This design was run with a modified .lib file in place of the original IHP SG13G2 PDK's. Gate delays, capacitances and power were changed (see the excerpt below), so these are not the results of the original IHP SG13G2. The PDK's .lef, .gds and wire RC files are unchanged.

### config.mk
export PLATFORM = ihp-sg13g2
export DESIGN_NAME = multi_trigger_logic
export DESIGN_NICKNAME = d
export VERILOG_FILES = /design/src/rtl/trig_pkg.sv /design/src/rtl/trig_cond.sv /design/src/rtl/multi_trigger_logic.sv
export SDC_FILE = /design/constraint.sdc
export NUM_CORES = 1
export LEC_CHECK = 0
export BUFFER_PORTS_ARGS = -buffer_cell sg13g2_buf_2
export CORE_ASPECT_RATIO = 1.2
export CORE_UTILIZATION = 30
export CTS_BUF_LIST = sg13g2_buf_16
export DETAILED_ROUTE_END_ITERATION = 10
export HOLD_SLACK_MARGIN = 0.08
export LIB_FILES = /design/modified/sg13g2_stdcell_typ_1p20V_25C.lib
export PLACE_DENSITY = 0.48
export SYNTH_ARGS = -nofsm -noshare
export SYNTH_HDL_FRONTEND = slang
export SYNTH_SLANG_ARGS = --single-unit
### constraint.sdc
create_clock -name clk -period 1.8 [get_ports clk]
set_input_delay 0.27 -clock clk [delete_from_list [all_inputs] [get_ports clk]]
set_output_delay 0.27 -clock clk [all_outputs]
set_load 0.02 [all_outputs]
### src/rtl/trig_pkg.sv
// Shared definitions for the multi-channel scope trigger.
//   trig_state_t : trigger FSM state encoding
//   MODE_AND     : condition = every enabled source high
//   MODE_OR      : condition = any enabled source high
package trig_pkg;

  typedef enum logic [1:0] {
    IDLE      = 2'd0,
    ARMED     = 2'd1,
    TRIGGERED = 2'd2,
    HOLDOFF   = 2'd3
  } trig_state_t;

  localparam logic MODE_AND = 1'b0;
  localparam logic MODE_OR  = 1'b1;

endpackage

### src/rtl/trig_cond.sv
// Trigger condition builder: masks the channel and protocol trigger lines
// with their enables, reduces them in AND or OR mode, registers the result
// and reports a rising edge of the combined condition.
// Ports:
//   clk, rst        clock, asynchronous active-high reset
//   ch_trig, ch_en  per-channel trigger level and enable
//   pro_trig, pro_en protocol trigger level and enable
//   mode            MODE_AND / MODE_OR
//   cond_edge       combined condition high now and low last cycle
module trig_cond
  import trig_pkg::*;
#(
  parameter int NUM_CH = 5
) (
  input  logic              clk,
  input  logic              rst,
  input  logic [NUM_CH-1:0] ch_trig,
  input  logic [NUM_CH-1:0] ch_en,
  input  logic              pro_trig,
  input  logic              pro_en,
  input  logic              mode,
  output logic              cond_edge
);

  logic any_en;
  logic and_cond;
  logic or_cond;
  logic cond;
  logic cond_q;

  // A disabled source reads as "satisfied" in AND mode and "absent" in OR
  // mode; with no source enabled at all the condition is forced low.
  always_comb begin
    any_en   = (|ch_en) | pro_en;
    and_cond = any_en & (&(ch_trig | ~ch_en)) & (pro_trig | ~pro_en);
    or_cond  = (|(ch_trig & ch_en)) | (pro_trig & pro_en);
    cond     = (mode == MODE_OR) ? or_cond : and_cond;
  end

  // Previous-cycle condition, used only for edge detection.
  always_ff @(posedge clk or posedge rst) begin
    if (rst) begin
      cond_q <= 1'b0;
    end else begin
      cond_q <= cond;
    end
  end

  assign cond_edge = cond & ~cond_q;

endmodule

### src/rtl/multi_trigger_logic.sv
// Scope trigger unit: fires once per rising edge of the combined trigger
// condition while armed, holds 'triggered' until the capture engine reports
// completion, waits a programmable holdoff, then may re-arm. Keeps a
// saturating count of trigger events.
// Ports:
//   clk, rst           clock, asynchronous active-high reset
//   ch_trig, ch_en     per-channel trigger level and enable
//   pro_trig, pro_en   protocol trigger level and enable
//   mode               0 = AND of enabled sources, 1 = OR
//   armed              capture engine armed (level)
//   set_capture_done   capture finished (pulse)
//   holdoff_cycles     holdoff length after capture done
//   clr_count          synchronous clear of trig_count
//   triggered          trigger latched until capture done
//   trig_pulse         one-cycle strobe when triggered rises
//   trig_count         saturating trigger event count
//   busy               high in TRIGGERED or HOLDOFF
module multi_trigger_logic
  import trig_pkg::*;
#(
  parameter int NUM_CH = 5,
  parameter int HOLD_W = 16,
  parameter int CNT_W  = 8
) (
  input  logic              clk,
  input  logic              rst,
  input  logic [NUM_CH-1:0] ch_trig,
  input  logic [NUM_CH-1:0] ch_en,
  input  logic              pro_trig,
  input  logic              pro_en,
  input  logic              mode,
  input  logic              armed,
  input  logic              set_capture_done,
  input  logic [HOLD_W-1:0] holdoff_cycles,
  input  logic              clr_count,
  output logic              triggered,
  output logic              trig_pulse,
  output logic [CNT_W-1:0]  trig_count,
  output logic              busy
);

  logic              cond_edge;
  trig_state_t       state_q;
  trig_state_t       state_d;
  logic [HOLD_W-1:0] hold_cnt_q;
  logic [HOLD_W-1:0] hold_cnt_d;
  logic [CNT_W-1:0]  count_q;
  logic [CNT_W-1:0]  count_d;
  logic              fire;
  logic              triggered_q;
  logic              trig_pulse_q;
  logic              busy_q;

  trig_cond #(
    .NUM_CH(NUM_CH)
  ) u_cond (
    .clk      (clk),
    .rst      (rst),
    .ch_trig  (ch_trig),
    .ch_en    (ch_en),
    .pro_trig (pro_trig),
    .pro_en   (pro_en),
    .mode     (mode),
    .cond_edge(cond_edge)
  );

  // Trigger FSM and holdoff counter. Losing 'armed' wins over an edge in
  // the same cycle; a zero holdoff skips HOLDOFF entirely. The counter
  // leaves HOLDOFF when it reads 1, giving exactly holdoff_cycles cycles.
  always_comb begin
    state_d    = state_q;
    hold_cnt_d = hold_cnt_q;
    fire       = 1'b0;
    case (state_q)
      IDLE: begin
        if (armed) state_d = ARMED;
      end
      ARMED: begin
        if (!armed) begin
          state_d = IDLE;
        end else if (cond_edge) begin
          state_d = TRIGGERED;
          fire    = 1'b1;
        end
      end
      TRIGGERED: begin
        if (set_capture_done) begin
          hold_cnt_d = holdoff_cycles;
          state_d    = (holdoff_cycles == '0) ? IDLE : HOLDOFF;
        end
      end
      HOLDOFF: begin
        hold_cnt_d = hold_cnt_q - HOLD_W'(1);
        if (hold_cnt_q == HOLD_W'(1)) state_d = IDLE;
      end
      default: begin
        state_d = IDLE;
      end
    endcase
  end

  // Event counter: clear wins over a plain increment, but a trigger in the
  // clearing cycle still counts as one event.
  always_comb begin
    count_d = count_q;
    if (clr_count) begin
      count_d = fire ? CNT_W'(1) : '0;
    end else if (fire && (count_q != {CNT_W{1'b1}})) begin
      count_d = count_q + CNT_W'(1);
    end
  end

  // State and registered outputs, all derived from the next state so the
  // outputs line up with the state they describe.
  always_ff @(posedge clk or posedge rst) begin
    if (rst) begin
      state_q      <= IDLE;
      hold_cnt_q   <= '0;
      count_q      <= '0;
      triggered_q  <= 1'b0;
      trig_pulse_q <= 1'b0;
      busy_q       <= 1'b0;
    end else begin
      state_q      <= state_d;
      hold_cnt_q   <= hold_cnt_d;
      count_q      <= count_d;
      triggered_q  <= (state_d == TRIGGERED);
      trig_pulse_q <= fire;
      busy_q       <= (state_d == TRIGGERED) || (state_d == HOLDOFF);
    end
  end

  assign triggered  = triggered_q;
  assign trig_pulse = trig_pulse_q;
  assign trig_count = count_q;
  assign busy       = busy_q;

endmodule

### ihp-sg13g2_excerpts/config.mk
# From ihp-sg13g2/config.mk (excerpt)
# A value set with ?= is a default, which the design's own settings replace.
export DONT_USE_CELLS += \
sg13g2_lgcp_1 \
sg13g2_sighold \
sg13g2_slgcp_1 \
sg13g2_dfrbp_2
export IO_PLACER_V ?= Metal2
export IO_PLACER_H ?= Metal3
export CORE_MARGIN ?= 17.5
export PLACE_DENSITY ?= 0.65
export MIN_ROUTING_LAYER    ?= Metal2
export MAX_ROUTING_LAYER    ?= Metal5
### ihp-sg13g2_excerpts/tech.lef
# From ihp-sg13g2/lef/sg13g2_tech.lef (excerpt)
LAYER Metal2
  TYPE ROUTING ;
  DIRECTION VERTICAL ;
  PITCH 0.48 ;
  WIDTH 0.20 ;
END Metal2
LAYER Metal3
  TYPE ROUTING ;
  DIRECTION HORIZONTAL ;
  PITCH 0.42 ;
  WIDTH 0.20 ;
END Metal3
LAYER Metal4
  TYPE ROUTING ;
  DIRECTION VERTICAL ;
  PITCH 0.48 ;
  WIDTH 0.20 ;
END Metal4
LAYER Metal5
  TYPE ROUTING ;
  DIRECTION HORIZONTAL ;
  PITCH 0.42 ;
  WIDTH 0.20 ;
END Metal5
# From ihp-sg13g2/lef/sg13g2_stdcell.lef (excerpt)
SITE CoreSite
  CLASS CORE ;
  SIZE 0.48 BY 3.78 ;
END CoreSite
### ihp-sg13g2_excerpts/setRC.tcl
# From ihp-sg13g2/setRC.tcl (excerpt)
# kohm/um and pF/um, for estimates until the routed wires are extracted.
set_layer_rc -layer Metal2 -resistance 2.53519E-03 -capacitance 1.69121E-04
set_layer_rc -layer Metal3 -resistance 1.54329E-03 -capacitance 1.82832E-04
set_layer_rc -layer Metal4 -resistance 6.31424E-04 -capacitance 1.66454E-04
set_layer_rc -layer Metal5 -resistance 6.84051E-04 -capacitance 8.57431E-05
set_wire_rc -signal -resistance 2.07259E-03 -capacitance 1.73072E-04
set_wire_rc -clock -resistance 2.48603E-03 -capacitance 1.44812E-04
### ihp-sg13g2_excerpts/modified/cells.lib
/* Modified .lib (not the original IHP SG13G2 values) */
/* Excerpt of the modified library that the flow read. Cells: for some kinds of gate, the type with
   the most total area after synthesis of run 1. It also covers part of the worst setup path after
   layout of run 1. Delay tables are given for some arcs of that path, cut to the rows and columns
   near its slews and loads. Of an arc's conditions, only those that set its delay on the path are
   kept. The other tables are samples, cut to their first index points. Everything else is left out.
   */
/* /design/modified/sg13g2_stdcell_typ_1p20V_25C.lib (modified) */
library (sg13g2_stdcell_typ_1p20V_25C) {
  delay_model : table_lookup;
  capacitive_load_unit (1,pf);
  leakage_power_unit : "1pW";
  time_unit : "1ns";
  voltage_unit : "1V";
  input_threshold_pct_fall : 50;
  input_threshold_pct_rise : 50;
  nom_voltage : 1.2;
  output_threshold_pct_fall : 50;
  output_threshold_pct_rise : 50;
  slew_lower_threshold_pct_fall : 20;
  slew_lower_threshold_pct_rise : 20;
  slew_upper_threshold_pct_fall : 80;
  slew_upper_threshold_pct_rise : 80;
  power_lut_template (POWER_7x7ds1) {
    variable_1 : input_transition_time;
    variable_2 : total_output_net_capacitance;
  }
  lu_table_template (TIMING_DELAY_7x7ds1) {
    variable_1 : input_net_transition;
    variable_2 : total_output_net_capacitance;
  }
  power_lut_template (passive_POWER_7x1ds1) {
    variable_1 : input_transition_time;
  }
  cell (sg13g2_a22oi_1) {
    area : 10.8486;
    cell_leakage_power : 170.804;
    pin (Y) {
      direction : "output";
      function : "!((A1*A2)+(B1*B2))";
      timing () {
        related_pin : "A1";
        timing_sense : negative_unate;
        timing_type : combinational;
        when : "(A2 * B1)";
        cell_rise (TIMING_DELAY_7x7ds1) {
          index_1 ("0.0186, 0.0966");
          index_2 ("0.001, 0.0234");
          values ( \
            "0.0454233, 0.155862", \
            "0.0689035, 0.183839" \
          );
        }
      }
      internal_power () {
        related_pin : "B2";
        rise_power (POWER_7x7ds1) {
          index_1 ("0.0186, 0.0966");
          index_2 ("0.001, 0.0234");
          values ( \
            "0.00298599, 0.00326795", \
            "0.00268042, 0.00300703" \
          );
        }
      }
    }
    pin (A1) {
      direction : "input";
      capacitance : 0.00294843;
    }
    pin (A2) {
      direction : "input";
      capacitance : 0.00294091;
    }
    pin (B1) {
      direction : "input";
      capacitance : 0.00288598;
    }
    pin (B2) {
      direction : "input";
      capacitance : 0.00286462;
    }
  }
  cell (sg13g2_and2_1) {
    area : 9.072;
    cell_leakage_power : 170.636;
    pin (X) {
      direction : "output";
      function : "(A*B)";
      timing () {
        related_pin : "A";
        timing_sense : positive_unate;
        timing_type : combinational;
        cell_rise (TIMING_DELAY_7x7ds1) {
          index_1 ("0.0186, 0.0966");
          index_2 ("0.001, 0.0234");
          values ( \
            "0.0397785, 0.0810492", \
            "0.0590923, 0.100947" \
          );
        }
      }
    }
    pin (A) {
      direction : "input";
      capacitance : 0.00274596;
    }
    pin (B) {
      direction : "input";
      capacitance : 0.00273901;
    }
  }
  cell (sg13g2_buf_1) {
    area : 7.2576;
    cell_leakage_power : 233.872;
    pin (X) {
      direction : "output";
      function : "A";
      timing () {
        related_pin : "A";
        timing_sense : positive_unate;
        timing_type : combinational;
        cell_rise (TIMING_DELAY_7x7ds1) {
          index_1 ("0.0966, 0.174");
          index_2 ("0.0234, 0.039");
          values ( \
            "0.158182, 0.204448", \
            "0.181026, 0.227204" \
          );
        }
      }
    }
    pin (A) {
      direction : "input";
      capacitance : 0.00210495;
    }
  }
  cell (sg13g2_dfrbpq_1) {
    area : 48.9888;
    cell_leakage_power : 750.459;
    pin (Q) {
      direction : "output";
      function : "IQ";
      timing () {
        related_pin : "CLK";
        timing_sense : non_unate;
        timing_type : rising_edge;
        cell_rise (TIMING_DELAY_7x7ds1) {
          index_1 ("0.0186, 0.0966, 0.174");
          index_2 ("0.001, 0.0234");
          values ( \
            "0.123486, 0.175029", \
            "0.153168, 0.205165", \
            "0.173446, 0.225348" \
          );
        }
      }
    }
    pin (CLK) {
      direction : "input";
      capacitance : 0.0026312;
      internal_power () {
        rise_power (passive_POWER_7x1ds1) {
          index_1 ("0.0186, 0.0966");
          values ( \
            "0.010384, 0.0100209" \
          );
        }
      }
    }
    pin (D) {
      direction : "input";
      capacitance : 0.00134864;
    }
    pin (RESET_B) {
      direction : "input";
      capacitance : 0.00483233;
    }
    ff (IQ,IQN) {
      clear : "RESET_B'";
      clocked_on : "CLK";
      next_state : "D";
    }
  }
  cell (sg13g2_inv_1) {
    area : 5.4432;
    cell_leakage_power : 64.2633;
    pin (Y) {
      direction : "output";
      function : "!(A)";
      timing () {
        related_pin : "A";
        timing_sense : negative_unate;
        timing_type : combinational;
        cell_rise (TIMING_DELAY_7x7ds1) {
          index_1 ("0.0186, 0.0966, 0.174");
          index_2 ("0.001, 0.0234, 0.039");
          values ( \
            "0.0121332, 0.0500892, 0.0756008", \
            "0.0235017, 0.0751536, 0.101682", \
            "0.029181, 0.0950077, 0.12463" \
          );
        }
      }
    }
    pin (A) {
      direction : "input";
      capacitance : 0.00255203;
    }
  }
  cell (sg13g2_mux2_1) {
    area : 18.144;
    cell_leakage_power : 305.46;
    pin (X) {
      direction : "output";
      function : "(!S*A0)+(S*A1)";
      timing () {
        related_pin : "A0";
        timing_sense : positive_unate;
        timing_type : combinational;
        cell_rise (TIMING_DELAY_7x7ds1) {
          index_1 ("0.0186, 0.0966");
          index_2 ("0.001, 0.0234, 0.039");
          values ( \
            "0.074652, 0.141382, 0.183326", \
            "0.108209, 0.175254, 0.217289" \
          );
        }
      }
    }
    pin (A0) {
      direction : "input";
      capacitance : 0.00305861;
    }
    pin (A1) {
      direction : "input";
      capacitance : 0.00317307;
    }
    pin (S) {
      direction : "input";
      capacitance : 0.00555534;
    }
  }
  cell (sg13g2_nand3_1) {
    area : 9.072;
    cell_leakage_power : 129.034;
    pin (Y) {
      direction : "output";
      function : "!(A*B*C)";
      timing () {
        related_pin : "A";
        timing_sense : negative_unate;
        timing_type : combinational;
        cell_rise (TIMING_DELAY_7x7ds1) {
          index_1 ("0.0186, 0.0966");
          index_2 ("0.001, 0.0234");
          values ( \
            "0.0174206, 0.0607833", \
            "0.0335201, 0.0900102" \
          );
        }
      }
    }
    pin (A) {
      direction : "input";
      capacitance : 0.00236141;
    }
    pin (B) {
      direction : "input";
      capacitance : 0.00246778;
    }
    pin (C) {
      direction : "input";
      capacitance : 0.00244292;
    }
  }
  cell (sg13g2_nor2b_1) {
    area : 9.072;
    cell_leakage_power : 200.597;
    pin (Y) {
      direction : "output";
      function : "!(A+!B_N)";
    }
    pin (A) {
      direction : "input";
      capacitance : 0.00251419;
    }
    pin (B_N) {
      direction : "input";
      capacitance : 0.0019487;
    }
  }
  cell (sg13g2_nor4_2) {
    area : 21.7728;
    pin (Y) {
      direction : "output";
      function : "!(A+B+C+D)";
      timing () {
        related_pin : "A";
        timing_sense : negative_unate;
        timing_type : combinational;
        cell_fall (TIMING_DELAY_7x7ds1) {
          index_1 ("0.0186, 0.0966");
          index_2 ("0.001, 0.0468");
          values ( \
            "0.0226605, 0.0690293", \
            "0.0503393, 0.10822" \
          );
        }
      }
    }
    pin (A) {
      direction : "input";
      capacitance : 0.00495264;
    }
    pin (B) {
      direction : "input";
      capacitance : 0.00491676;
    }
    pin (C) {
      direction : "input";
      capacitance : 0.00487797;
    }
    pin (D) {
      direction : "input";
      capacitance : 0.00475921;
    }
  }
  cell (sg13g2_o21ai_1) {
    area : 9.072;
    cell_leakage_power : 267.21;
    pin (Y) {
      direction : "output";
      function : "!((A1+A2)*B1)";
      timing () {
        related_pin : "A1";
        timing_sense : negative_unate;
        timing_type : combinational;
        cell_rise (TIMING_DELAY_7x7ds1) {
          index_1 ("0.0186, 0.0966");
          index_2 ("0.001, 0.0234, 0.039");
          values ( \
            "0.0447838, 0.14983, 0.221759", \
            "0.0638834, 0.171541, 0.24366" \
          );
        }
      }
      internal_power () {
        related_pin : "B1";
        rise_power (POWER_7x7ds1) {
          index_1 ("0.0186, 0.0966");
          index_2 ("0.001, 0.0234, 0.039");
          values ( \
            "0.00205411, 0.00267701, 0.00266777", \
            "0.00186809, 0.00239073, 0.002438" \
          );
        }
      }
    }
    pin (A1) {
      direction : "input";
      capacitance : 0.0028321;
    }
    pin (A2) {
      direction : "input";
      capacitance : 0.0028061;
    }
    pin (B1) {
      direction : "input";
      capacitance : 0.00269609;
    }
  }
  cell (sg13g2_or3_2) {
    area : 14.5152;
    cell_leakage_power : 287.951;
    pin (X) {
      direction : "output";
      function : "(A+B+C)";
      timing () {
        related_pin : "B";
        timing_sense : positive_unate;
        timing_type : combinational;
        cell_rise (TIMING_DELAY_7x7ds1) {
          index_1 ("0.0966, 0.174");
          index_2 ("0.001, 0.0468, 0.078");
          values ( \
            "0.123252, 0.202629, 0.249859", \
            "0.155236, 0.2371, 0.284229" \
          );
        }
      }
    }
    pin (A) {
      direction : "input";
      capacitance : 0.00261155;
    }
    pin (B) {
      direction : "input";
      capacitance : 0.00254676;
    }
    pin (C) {
      direction : "input";
      capacitance : 0.00242068;
    }
  }
  cell (sg13g2_or4_1) {
    area : 14.5152;
    pin (X) {
      direction : "output";
      function : "(A+B+C+D)";
      timing () {
        related_pin : "A";
        timing_sense : positive_unate;
        timing_type : combinational;
        cell_fall (TIMING_DELAY_7x7ds1) {
          index_1 ("0.0186, 0.0966");
          index_2 ("0.001, 0.0234, 0.039");
          values ( \
            "0.201231, 0.295155, 0.339503", \
            "0.229511, 0.323412, 0.368537" \
          );
        }
      }
    }
    pin (A) {
      direction : "input";
      capacitance : 0.00261373;
    }
    pin (B) {
      direction : "input";
      capacitance : 0.00252212;
    }
    pin (C) {
      direction : "input";
      capacitance : 0.00248903;
    }
    pin (D) {
      direction : "input";
      capacitance : 0.00240611;
    }
  }
}
(results with the modified .lib)
* Yosys cells after proc, flatten, opt, wreduce, memory -nomap -nowiden *
Cells that the tools add are included.

word-level totals
  flip-flop bits (word level) = 30
  bits of input ports = 34
  word-level logic and storage cells = 55

cells by class
  add/subtract/negate cells = 2
  eq/ne operators = 8
  muxes and demuxes = 16
  bitwise gates (word level) = 12
  reduce and logical (&&, ||, !) cells = 10

operators by type and width
  cell                     number
  $pmux W16 S2             1
  $eq A16 B1 Y1 const B    1
  $logic_not A16 Y1        1
  $mux W16                 1
  $mux W8                  2
  $sub A16 B1 Y16 const B  1
  $mux W2                  6
  $reduce_or A5 Y1         2
  $add A8 B1 Y8 const B    1
  $eq A2 B2 Y1 const B     4
  $ne A8 B8 Y1 const B     1
  $pmux W2 S4              1
  $and A5 B5 Y5            1
  $mux W1                  5
  $not A5 Y5               1
  $or A5 B5 Y5             1
  $reduce_and A5 Y1        1
  $and A1 B1 Y1            4
  $reduce_bool A2 Y1       2
  $or A1 B1 Y1             3
  $eq A2 B1 Y1 const B     1
  $logic_not A2 Y1         1
  $ne A2 B2 Y1 const B     1
  $not A1 Y1               2
  3 further kinds          3

* Depth between registers and ports, before layout *
Gate-level depths: netlist of run 1.

  depth after elaboration = 13
  depth in mapped cells = 8

* Cells and area by module *
From an unflattened synthesis of run 1, not the netlist that was laid out.

second synthesis, totals
  cells, all modules = 215
  area total of the unflattened synthesis = 3236.6 um2

modules (own cells, without submodules)
  module               times used  cells an instance  area an instance (um2)  sequential area each (um2)
  multi_trigger_logic  1           194                3000.9                  1371.7
  trig_cond            1           21                 235.7                   49.0

* Worst setup path before layout of run 1 *
Ideal clock, no wire load.

  path type = input to register
  start = input ch_en[4]
  end = register count_q[1], in the netlist trig_count[1]
  library setup time = 0.097 ns
  arrival time = 0.943 ns
  slack = 0.760 ns
  stages on the path = 8
  path buffers = 2
  cells stage by stage = or4_1 nor3_2 nor4_2 a22oi_1 buf_8 buf_8 o21ai_1 a21oi_2

between the ends
  longest elaborated chain between the ends = 12
  elaborated cells between the ends (all ways) = 17
  those cells by class = mux (4); bitwise (8); reduce/logical (5)

RTL lines
  what                            line                        RTL
  from (decl)                     multi_trigger_logic.sv:28   input logic [NUM_CH-1:0] ch_en,
  $not A5 Y5                      trig_cond.sv:35             and_cond = any_en & (&(ch_trig | ~ch_en)) & (pro_trig | ~pro_en);
  $or A5 B5 Y5                    trig_cond.sv:35
  $reduce_and A5 Y1               trig_cond.sv:35
  $and A1 B1 Y1 (2 in series)     trig_cond.sv:35
  $mux W1 *                       trig_cond.sv:37             cond = (mode == MODE_OR) ? or_cond : and_cond;
  $and A1 B1 Y1 *                 trig_cond.sv:49             assign cond_edge = cond & ~cond_q;
  $mux W1 *                       multi_trigger_logic.sv:81   end else if (cond_edge) begin
  $mux W1 *                       multi_trigger_logic.sv:79   if (!armed) begin
  $mux W1 *                       multi_trigger_logic.sv:74   case (state_q)
  $logic_and A1 B1 Y1 *           multi_trigger_logic.sv:108  end else if (fire && (count_q != {CNT_W{1'b1}})) begin
  $reduce_bool A2 Y1 (no line) *  -
  to (signal assigned)            multi_trigger_logic.sv:126  count_q <= count_d;
  to (decl)                       multi_trigger_logic.sv:47   logic [CNT_W-1:0] count_q;

Every way passes the cells marked *; elsewhere a longest branch is shown, timed or not.
A chain may end at the register's enable or synchronous reset.

* Worst setup path after layout of run 1 *
  start = input ch_en[4]
  end = register count_q[4], in the netlist trig_count[4]

Same word-level chain as after synthesis.

* The excerpt's cells in the synthesized netlist of run 1 *
cells by type
  cell type                      number  area of all instances (um2)
  dfrbpq_1                       29      1420.7
  o21ai_1                        34      308.4
  a22oi_1                        16      173.6
  nor2b_1                        14      127.0
  nand3_1                        10      90.7
  or3_2                          5       72.6
  inv_1                          11      59.9
  buf_1                          7       50.8
  and2_1                         5       45.4
  nor4_2                         1       21.8
  mux2_1                         1       18.1
  or4_1                          1       14.5
  types not in the excerpt (17)  86      863.7
  all cells                      220     3267.1

* Slew, load and delay along the final worst setup path of run 1 *
Extracted parasitics: loads include the wires, and delays are computed at the effective capacitance, not at the whole load.

start of the path
  path type = input to register
  arrival at the input port = 0.2700 ns

arcs
  cell type  arc    transitions  input wire delay (ns)  slew at the input (ns)  fanout  load (pF)  arc delay (ns)  output arrival (ns)
  buf_2      A->X   fall->fall   0.0000                 0.0001                  3       0.0098     0.0681          0.3381
  or4_1      A->X   fall->fall   0.0000                 0.0286                  1       0.0061     0.2261          0.5643
  nor3_2     C->Y   fall->rise   0.0001                 0.0542                  1       0.0056     0.0638          0.6282
  nor4_2     A->Y   rise->fall   0.0000                 0.0616                  2       0.0073     0.0452          0.6734
  a22oi_1    A1->Y  fall->rise   0.0001                 0.0318                  4       0.0176     0.1314          0.8049
  buf_1      A->X   rise->rise   0.0002                 0.1515                  8       0.0301     0.1941          0.9992
  or3_2      B->X   rise->rise   0.0006                 0.1369                  1       0.0071     0.1506          1.1504
  a21oi_2    A2->Y  rise->fall   0.0000                 0.0357                  1       0.0025     0.0421          1.1925

at the end point
  arrival time = 1.1925 ns
  data required time = 1.8719 ns
  slack = 0.6794 ns

(results with the modified .lib)
==> summary.txt, run 1 <==
Global route
  • Largest net degree at the start of global routing: 9
  • Vias in the first global route: 1780
  • Congestion Overflow GR: 0
  • All-Layer GR Usage: 0.0536
  • Initial antenna violation count: 0
  • First-pass GRT wire length: 11300 um

Hold path
  • Worst hold path type: flip-flop to flip-flop

Synthesis
  • Largest area contributor in the netlist: dfrbpq_1
  • Sequential share of the synthesized area: 0.435
  • Synth top area share: 0.435
  • Post-Syn Instances: 220
  • Simple-gate share of the synthesized area: 0.278
  • Post-synthesis register bit count: 29
  • Unique masters post-synth: 29
  • Compound-gate portion of the synthesized area: 0.228
  • Largest family of logic cells by synthesized area: simple AND/OR/NAND/NOR gates
  • Mapped cell area: 3270 um2
  • Dominant cells by area after synthesis: dfrbpq_1 (43%), o21ai_1 (9.4%), a22oi_1 (5.3%), a21oi_1 (4.2%), nor2b_1 (3.9%)
  • XOR/XNOR Fraction of Synth Area: 0
  • Mapped Avg Cell Area: 14.9 um2
  • Mux contribution to synthesized area: 0.00555
  • YS warnings: 1
  • Mapped Nets: 254

Floorplan
  • Die extent in y: 149 um
  • Starting Density: 0.315
  • Core area: 10400 um2
  • # Taps: 0
  • Die ar.: 19500 um2
  • I/O pin count: 45
  • Die width: 130 um
  • Row count: 29

Final layout
  • Area grow syn2layout: 25.5%
  • Most frequent cells in the layout: buf_2 (44), o21ai_1 (34), dfrbpq_1 (29)
  • Number of diodes: 0
  • # nets final: 315
  • Most common cell after layout, fill and taps aside: buf_2
  • Fraction of layout cells with a size suffix above 1: 0.241

Drt
  • Detailed-route wire length: 7170 um
  • Routed vias: 1771
  • Post-route antenna net violation count: 0
  • Routed len/inst: 25.4 um
  • First-pass iteration count of the detailed router: 4
  • Vias/cell: 6.28
  • Drc violations: 0
  • Starting DRT DRC Count: 99

Critical path
  • Critical Path Sink Type: flip-flop
  • FF-to-FF path depth: 7
  • CP required: 1.87 ns
  • CP max FO: 8
  • Reg2reg end: trig_count[4]
  • WS Path Type: input port to flip-flop
  • Crit path DAT: 1.19 ns
  • CP Launch Type: input port
  • Critical path origin: ch_en[4]
  • Reg2Reg Setup Slack: 0.72 ns
  • Reg2Reg Launch Point: state_q[0]
  • Worst setup path end: trig_count[4]

Place
  • Final HPWL DP: 5750 um
  • Routability congestion estimate: 0.489
  • I/O Buffers: 44

Clock network
  • Clock sink total: 29
  • Clk root buf: buf_16
  • CTS tree: built
  • Post-CTS setup buffers: 0
  • Total CTS buffers: 9
  • Clock Path Buffers: 2
  • H-Tree Depth: 3
  • CTS resizes: 0
  • CTS clk-pin slew, worst paths: 0.02 ns
  • Skew-Pair Late Insertion Delay: 0.17 ns
  • CTS Hold Buffers Added: 0

Pwr
  • Final Power: 2.81 mW
  • Static leakage: 719 nW
  • Power per standard cell area: 686 nW/um2
  • Peak supply drop: 0.00407 V

Timing
  • Final setup violation count: 0
  • Max-fanout violation count: 0
  • Unrepaired setup endpoints after global routing: false
  • Slew Viols, Final: 0
  • Worst-Margin Slew: 0.264 ns
  • Final Hold Vio Count: 0
  • Setup Skew: 0.00355 ns
  • FMAX: 0.892 GHz
  • Final Cycle Share: 0.623
  • Normalized max-slew margin: 0.895
  • Fin crit period: 1.12 ns
  • Setup TNS: 0 ns

Outcome
  • Outcome: complete, no violations

Run
  • Maxcap violations: 0
-- through the flow --
| stage | util | cell area (um2) | cells | hold WS [ns] | setup WS (ns) |
|---|---|---|---|---|---|
| 2_1_floorplan | - | 3270 | 220 | 0.195 | 0.760 |
| 3_3_place_gp | 0.355 | 3680 | 270 | 0.212 | 0.518 |
| 3_5_place_dp | 0.355 | 3680 | 270 | 0.211 | 0.493 |
| 4_1_cts | 0.396 | 4100 | 282 | 0.217 | 0.670 |
| 5_1_grt | 0.396 | 4100 | 282 | 0.224 | 0.568 |
| 6_report | 0.396 | 4100 | 282 | 0.215 | 0.679 |
-- cells in the mapped netlist --
master	n
inv_2	1
a21oi_1	15
mux2_1	1
and2_1	5
nor3_1	4
inv_1	11
o21ai_1	34
nand3b_1	2
or3_2	5
nor2b_1	14
nor2_1	16
a22oi_1	16
buf_1	7
nor4_2	1
a21oi_2	6
a21o_1	2
a221oi_1	1
and4_1	3
buf_8	2
nand4_1	4
or4_1	1
nor4_1	9
buf_2	1
nand3_1	10
dfrbpq_1	29
nand2_1	12
nor3_2	2
nand2b_1	5
or2_1	1
-- area by class of cell --
| cell class | count | area, um2 |
|---|---|---|
| clock buffers | 9 | 408 |
| clock inverters | 3 | 16.3 |
| fillers | 661 | 6270 |
| inverters | 12 | 67.1 |
| multi-input cells | 169 | 1670 |
| flip-flops and latches | 29 | 1420 |
| repair buffers | 60 | 515 |
-- where the power goes --
group	switching (mW)	internal [mW]
clock network	0.238	0.753
registers	0.106	1.07
logic	0.373	0.270
total	0.717	2.09
-- critical path, cell delays in order --
cell and delay [ns]:
buf_2 0.07, or4_1 0.23, nor3_2 0.06, nor4_2 0.05
a22oi_1 0.13, buf_1 0.19, or3_2 0.15, a21oi_2 0.04
-- cells by family after synthesis --
logic type / after synthesis
flip-flops: 29
AO/OA/AOI/OAI: 74
AND/OR/NAND/NOR: 94
multiplexers: 1
buffers and inverters: 22
-- worst min path at each step --
stage / end / slack (ns) / from / cells after the start
5_1_grt: hold_cnt_q[13] / 0.22 / hold_cnt_q[13] / 2
3_5_place_dp: hold_cnt_q[7] / 0.21 / hold_cnt_q[7] / 2
2_1_floorplan: hold_cnt_q[13] / 0.19 / hold_cnt_q[13] / 2
6_report: hold_cnt_q[13] / 0.22 / hold_cnt_q[13] / 2
3_3_place_gp: hold_cnt_q[7] / 0.21 / hold_cnt_q[7] / 2
4_1_cts: hold_cnt_q[7] / 0.22 / hold_cnt_q[7] / 2
-- per-layer routing --
metal   vias to the layer above  global-route usage  wire length, um
Metal5                        -                   0                0
Metal4                        0            0.000993              126
Metal3                       28              0.0782             3060
Metal2                      796               0.145             3990
Metal1                      947                   -                -
-- registers in the layout, indices dropped and copies added, names as in the netlist --
name,cells
triggered,1
hold_cnt_q,16
state_q,1
u_cond.cond_q,1
busy,1
trig_count,8
trig_pulse,1
Note: power is estimated with default switching activity, not from simulation.
==> run 2, diff against run 1 <==
ABC_AREA = 1   (was default)
PLACE_DENSITY = 0.49   (was 0.48)
clock period = 1 ns   (was 1.8 ns; I/O delays follow)
(results with the modified .lib)
==> summary.txt, run 2 <==
Outcome
  • Outcome: complete, no violations (unchanged)

Clock network
  • CTS clk-pin slew, worst paths: 0.02 ns (about the same)
  • Skew-Pair Late Insertion Delay: 0.17 ns (about the same)
  • Clock sink total: 29 (unchanged)
  • CTS resizes: 0 (unchanged)
  • CTS Hold Buffers Added: 0 (unchanged)
  • Total CTS buffers: 9 (unchanged)
  • Clk root buf: buf_16 (unchanged)
  • Clock Path Buffers: 2 (unchanged)
  • Post-CTS setup buffers: 0 (unchanged)
  • CTS tree: built (unchanged)
  • H-Tree Depth: 3 (unchanged)

Synthesis
  • Mapped Avg Cell Area: 12.6 um2 (was 14.9 um2)
  • Sequential share of the synthesized area: 0.403 (was 0.435)
  • Mapped cell area: 3530 um2 (was 3270 um2)
  • Dominant cells by area after synthesis: dfrbpq_1 (40%), nand2_1 (11%), nand3_1 (9.0%), o21ai_1 (8.7%), inv_1 (7.9%) (was dfrbpq_1 (43%), o21ai_1 (9.4%), a22oi_1 (5.3%), a21oi_1 (4.2%), nor2b_1 (3.9%))
  • Top-count cell post-synth: nand2_1 (was o21ai_1)
  • Synth cell count leaders: nand2_1 (52), inv_1 (51), nand3_1 (35) (was o21ai_1 (34), dfrbpq_1 (29), a22oi_1 (16), nor2_1 (16), a21oi_1 (15))
  • Post-synthesis register bit count: 29 (unchanged)
  • Post-Syn Instances: 280 (was 220)
  • Prevailing post-synth register cell: dfrbpq_1 (unchanged)
  • Largest area contributor in the netlist: dfrbpq_1 (unchanged)
  • Synth top area share: 0.403 (was 0.435)
  • YS warnings: 1 (unchanged)
  • Mapped Nets: 314 (was 254)
  • Unique masters post-synth: 24 (was 29)

Final layout
  • Number of diodes: 0 (unchanged)
  • Fraction of layout cells with a size suffix above 1: 0.234 (was 0.241)
  • Design Area, Final: 4380 um2 (was 4100 um2)
  • Fillers: 790 (was 661)
  • Area grow syn2layout: 24.2% (was 25.5%)
  • Biggest register: hold_cnt_q (unchanged)
  • Final Non-Filler Cells: 346 (was 282)
  • Flip-flop count of the largest register after layout: 16 (unchanged)
  • # nets final: 379 (was 315)
  • Most frequent cells in the layout: inv_1 (54), nand2_1 (52), buf_2 (46), nand3_1 (35), o21ai_1 (34) (was buf_2 (44), o21ai_1 (34), dfrbpq_1 (29))
  • Most common cell after layout, fill and taps aside: inv_1 (was buf_2)
  • Final core utilization: 0.380 (was 0.396)

Floorplan
  • Die ar.: 20600 um2 (was 19500 um2)
  • # Taps: 0 (unchanged)
  • Row count: 31 (was 29)
  • Die width: 134 um (was 130 um)
  • I/O pin count: 45 (unchanged)
  • Core area: 11500 um2 (was 10400 um2)
  • Starting Density: 0.306 (was 0.315)
  • Die extent in y: 154 um (was 149 um)

Drt
  • Metal3 WL: 3170 um (was 3060 um)
  • Routed vias: 1829 (was 1771)
  • Detailed-route wire length: 7190 um (was 7170 um)
  • Metal2 WL: 3950 um (was 3990 um)
  • Post-route antenna net violation count: 0 (unchanged)
  • DR WL Metal4: 67 um (was 126 um)
  • Starting DRT DRC Count: 90 (was 99)
  • Drc violations: 0 (unchanged)
  • First-pass iteration count of the detailed router: 4 (unchanged)
  • Routed len/inst: 20.8 um (was 25.4 um)
  • Vias/cell: 5.29 (was 6.28)

Timing
  • Unrepaired setup endpoints after global routing: false (unchanged)
  • Normalized max-slew margin: 0.914 (was 0.895)
  • Setup TNS: 0 ns (unchanged)
  • Final Cycle Share: 0.841
  • Setup Skew: 0.00208 ns (was 0.00355 ns)
  • Fin crit period: 0.841 ns
  • Worst-Margin Slew: 0.215 ns (was 0.264 ns)
  • Final Hold Vio Count: 0 (unchanged)
  • Max-fanout violation count: 0 (unchanged)
  • Slew Viols, Final: 0 (unchanged)
  • Final setup violation count: 0 (unchanged)
  • FMAX: 1.19 GHz

Pwr
  • Peak supply drop: 0.0128 V (was 0.00407 V)
  • Final Power: 3.41 mW (was 2.81 mW)
  • Static leakage: 800 nW (was 719 nW)
  • Power per standard cell area: 779 nW/um2 (was 686 nW/um2)

Critical path
  • Reg2Reg Launch Point: trig_count[1] (was state_q[0])
  • WS Path Type: flip-flop to flip-flop (was input port to flip-flop)
  • CP top delay family: simple AND/OR/NAND/NOR gates (unchanged)
  • Buf/Inv on CP: 1 (was 2)
  • Crit path DAT: 0.92 ns (was 1.19 ns)
  • CP required: 1.08 ns (was 1.87 ns)
  • CP Launch Type: flip-flop (was input port)
  • Critical Path Sink Type: flip-flop (unchanged)
  • CP cell instances: nand3_1 -> nor2_2 -> nand2_2 -> nor2_2 -> nand2_1 -> nand4_1 -> buf_1 -> nand3_1 -> nand2_2 (was buf_2 -> or4_1 -> nor3_2 -> nor4_2 -> a22oi_1 -> buf_1 -> or3_2 -> a21oi_2)
  • CP max FO: 5 (was 8)
  • Delay of the slowest critical-path stage: 0.17 ns (was 0.23 ns)
  • Slowest cell on crit path: dfrbpq_1 (was or4_1)
  • Critical path origin: trig_count[1] (was ch_en[4])

Hold path
  • Worst hold path type: input port to flip-flop (was flip-flop to flip-flop)
  • Hold_sp: mode (was hold_cnt_q[13])

Place
  • Placed insts: 334 (was 270)
  • Post-place instance area: 3960 um2 (was 3680 um2)
  • I/O Buffers: 44 (unchanged)
  • Final HPWL DP: 5820 um (was 5750 um)
  • Routability congestion estimate: 0.539 (was 0.489)

Global route
  • All-Layer GR Usage: 0.0509 (was 0.0536)
  • Vias in the first global route: 1938 (was 1780)
  • Congestion Overflow GR: 0 (unchanged)
  • Initial antenna violation count: 0 (unchanged)
  • First-pass GRT wire length: 11600 um (was 11300 um)
  • Largest net degree at the start of global routing: 9 (unchanged)

Run
  • Maxcap violations: 0 (unchanged)
-- run 2: cell count changes in the layout (fill, tap and decap cells not counted), sizes merged, moves of 3 or more --
| cell | change |
|---|---|
| nand2 | +51 |
| inv | +41 |
| nand3 | +25 |
| a21oi | -19 |
| nand2b | +19 |
| a22oi | -14 |
| nor2b | -13 |
| nor4 | -8 |
| and2 | -5 |
| or3 | -5 |
| nor3 | -4 |
| and4 | -3 |
| nor2 | +3 |
-- run 2: tightest hold or removal path, cell delays in order --
cell and delay, ns:
buf_2 0.06, nand2_1 0.03, nand2_2 0.04
-- run 2: path summary, 6_finish.rpt --
kind | to | slack, ns | cells past startpoint
worst max-delay path | trig_count[6] | 0.16 | 9
worst min-delay path | u_cond.cond_q | 0.15 | 3
worst max register to register | trig_count[6] | 0.16 | 9
worst min register to register | hold_cnt_q[7] | 0.21 | 2
max in group asynchronous | trig_count[2] | 0.51 | 3
min in group asynchronous | hold_cnt_q[6] | 0.21 | 2
-- run 2: per-layer routing --
layer | vias to the layer above | part of all wire | GRT usage
Metal4 | 0 | 0.0093 | 0
Metal1 | 1042 | - | -
Metal3 | 14 | 0.44 | 0.0797
Metal2 | 773 | 0.55 | 0.129
Metal5 | - | 0 | 0
-- run 2: report_power, final --
group          switching (mW)  internal (mW)
Clock                   0.431           1.36
Sequential            0.00739           1.44
Combinational          0.0824         0.0934
-- run 2: kinds of logic after synthesis --
group / Yosys count / synth area share
AND/OR/NAND/NOR: 152 / 0.380
AO/OA/AOI/OAI: 39 / 0.102
buffers and inverters: 60 / 0.115
flip-flops: 29 / 0.403
-- run 2: layout make-up --
type	count	area (um2)	area share
Multi-Input combinational cell	191	1700	0.388
Sequential cell	29	1420	0.324
Timing Repair Buffer	61	541	0.123
Clock buffer	9	408	0.0931
Inverter	53	296	0.0675
Clock inverter	3	16.3	0.00373
-- run 2: per-stage QoR --
stage	hold WS, ns	setup slack, ns
global route	0.153	0.0577
floorplan	0.195	0.235
detailed placement	0.207	0.114
global placement	0.206	0.133
CTS	0.146	0.151
finish	0.151	0.159
==> run 3, diff against run 2 <==
ABC_AREA = 0   (was 1)
PLACE_DENSITY = 0.48   (was 0.49)
clock period = 0.8 ns   (was 1 ns; I/O delays follow)
(results with the modified .lib)
==> summary.txt, run 3 (synthesis gave the netlist of run 1 again) <==
Floorplan
  • Starting Density: 0.315 (was 0.306)
  • I/O pin count: 45 (unchanged)
  • Row count: 29 (was 31)
  • Die extent in y: 149 um (was 154 um)
  • Core area: 10400 um2 (was 11500 um2)
  • Die ar.: 19500 um2 (was 20600 um2)
  • Die width: 130 um (was 134 um)
  • # Taps: 0 (unchanged)

Global route
  • Vias in the first global route: 2038 (was 1938)
  • Congestion Overflow GR: 0 (unchanged)
  • All-Layer GR Usage: 0.0590 (was 0.0509)
  • Initial antenna violation count: 0 (unchanged)
  • First-pass GRT wire length: 12500 um (was 11600 um)
  • Largest net degree at the start of global routing: 9 (unchanged)

Timing
  • FMAX: 1.06 GHz (was 1.19 GHz)
  • Final setup violation count: 13 (was 0)
  • Final Cycle Share: 1.18 (was 0.841)
  • Fin crit period: 0.942 ns (was 0.841 ns)
  • Final Hold Vio Count: 0 (unchanged)
  • Hold_ws: 0.116 ns (was 0.151 ns)
  • Slew Viols, Final: 0 (unchanged)
  • Worst-Margin Slew: 0.189 ns (was 0.215 ns)
  • Unrepaired setup endpoints after global routing: true (was false)
  • Setup WS post-layout: -0.142 ns (was 0.159 ns)
  • Normalized max-slew margin: 0.924 (was 0.914)
  • Setup Skew: 0.00277 ns (was 0.00208 ns)
  • Max-fanout violation count: 0 (unchanged)

Critical path
  • CP Launch Type: flip-flop (unchanged)
  • WS Path Type: flip-flop to flip-flop (unchanged)
  • Crit path DAT: 1.02 ns (was 0.92 ns)
  • CP required: 0.88 ns (was 1.08 ns)
  • Critical Path Sink Type: flip-flop (unchanged)
  • CP max FO: 8 (was 5)

Final layout
  • Fillers: 632 (was 790)
  • Area grow syn2layout: 49.9% (was 24.2%)
  • Number of diodes: 0 (unchanged)
  • Flip-flop count of the largest register after layout: 16 (unchanged)
  • Most frequent cells in the layout: buf_2 (55), buf_1 (51), o21ai_1 (34), dfrbpq_1 (27), a22oi_1 (16) (was inv_1 (54), nand2_1 (52), buf_2 (46), nand3_1 (35), o21ai_1 (34))
  • Multi-input gate area: 1760 um2 (was 1700 um2)
  • Fraction of layout cells with a size suffix above 1: 0.328 (was 0.234)
  • Biggest register: hold_cnt_q (unchanged)
  • Design Area, Final: 4900 um2 (was 4380 um2)
  • Final core utilization: 0.472 (was 0.380)
  • Most common cell after layout, fill and taps aside: buf_2 (was inv_1)
  • # nets final: 377 (was 379)
  • Sequential cell area: 1420 um2 (about the same)

Clock network
  • CTS tree: built (unchanged)
  • Clock sink total: 29 (unchanged)
  • CTS Hold Buffers Added: 0 (unchanged)
  • CTS clk-pin slew, worst paths: 0.02 ns (about the same)
  • Skew-Pair Late Insertion Delay: 0.17 ns (about the same)
  • Clock Path Buffers: 2 (unchanged)
  • Total CTS buffers: 9 (unchanged)
  • H-Tree Depth: 3 (unchanged)
  • Clk root buf: buf_16 (unchanged)

Pwr
  • Static leakage: 656 nW (was 800 nW)
  • Peak supply drop: 0.00840 V (was 0.0128 V)
  • Final Power: 7.09 mW (was 3.41 mW)
  • Power per standard cell area: 1450 nW/um2 (was 779 nW/um2)

Place
  • Final HPWL DP: 6190 um (was 5820 um)
  • Routability congestion estimate: 0.487 (was 0.539)
  • I/O Buffers: 44 (unchanged)
  • Post-place instance area: 4110 um2 (was 3960 um2)

Drt
  • Vias/cell: 5.87 (was 5.29)
  • First-pass iteration count of the detailed router: 4 (unchanged)
  • Routed vias: 2018 (was 1829)
  • Post-route antenna net violation count: 0 (unchanged)
  • Routed len/inst: 23.3 um (was 20.8 um)
  • Detailed-route wire length: 8010 um (was 7190 um)
  • Starting DRT DRC Count: 70 (was 90)
  • Drc violations: 0 (unchanged)

Outcome
  • Outcome: finished, violations left (was complete, no violations)
  • Failing checks: setup timing

Run
  • Maxcap violations: 0 (unchanged)

Hold path
  • Worst hold path type: input port to flip-flop (unchanged)
run 3: cell count changes in the layout (fill, tap and decap cells not counted), sizes merged, moves of 14 or more:
cell,before,now
a22oi,2,16
a21oi,2,21
nand2,63,12
nand3,35,10
nand2b,24,5
buf,70,131
inv,56,15
run 3: routing by layer:
| layer | track usage | vias up | wire (um) | part of all wire |
|---|---|---|---|---|
| Metal1 | - | 1076 | - | - |
| Metal2 | 0.160 | 922 | 4530 | 0.57 |
| Metal3 | 0.0868 | 20 | 3310 | 0.41 |
| Metal4 | 0 | 0 | 166 | 0.021 |
| Metal5 | 0 | - | 0 | 0 |
run 3: cell type report:
type                    instances  share of cell area
inverters                      12              0.0137
multi-input cells             169               0.359
clock inverters                 3             0.00333
repair buffers                122               0.250
clock buffers                   9              0.0834
flip-flops and latches         29               0.291
run 3: timing repair:
action                     in CTS  in global routing
setup buffers                   5                  4
pin swaps                      13                 11
gates resized for setup        17                 36
setup endpoints to repair      22                 29
run 3: worst max-delay path, cell delays in order (launching register included):
cell      delay (ns)
dfrbpq_2        0.14
nor2b_2         0.08
nand2b_1        0.05
nor4_2          0.08
a22oi_1         0.14
buf_8           0.12
buf_1           0.08
buf_8           0.08
o21ai_1         0.05
o21ai_1         0.03
run 3: power breakdown:
part	total, mW	switching [mW]	internal [mW]
logic	2.29	1.11	1.19
registers	2.56	0.139	2.42
clock network	2.24	0.548	1.69
total	7.09	1.80	5.30
run 3: stage by stage:
stage / setup slack, ns / instances / setup TNS, ns
3_3_place_gp: -0.247 / 324 / -3.09
6_report: -0.142 / 344 / -1.24
5_1_grt: -0.206 / 344 / -2.45
4_1_cts: -0.133 / 340 / -0.927
2_1_floorplan: -0.0879 / 220 / -0.758
3_5_place_dp: -0.262 / 324 / -3.07
run 3: worst paths after layout:
path                                from              to  slack (ns)  cells after the start
min in group asynchronous            rst   hold_cnt_q[0]        0.20                      2
setup / recovery              state_q[0]   trig_count[0]       -0.14                      9
setup reg to reg              state_q[0]   trig_count[0]       -0.14                      9
hold reg to reg            hold_cnt_q[4]   hold_cnt_q[4]        0.21                      2
max in group asynchronous            rst  hold_cnt_q[12]        0.41                      3
hold / removal                 clr_count   trig_count[5]        0.12                      2
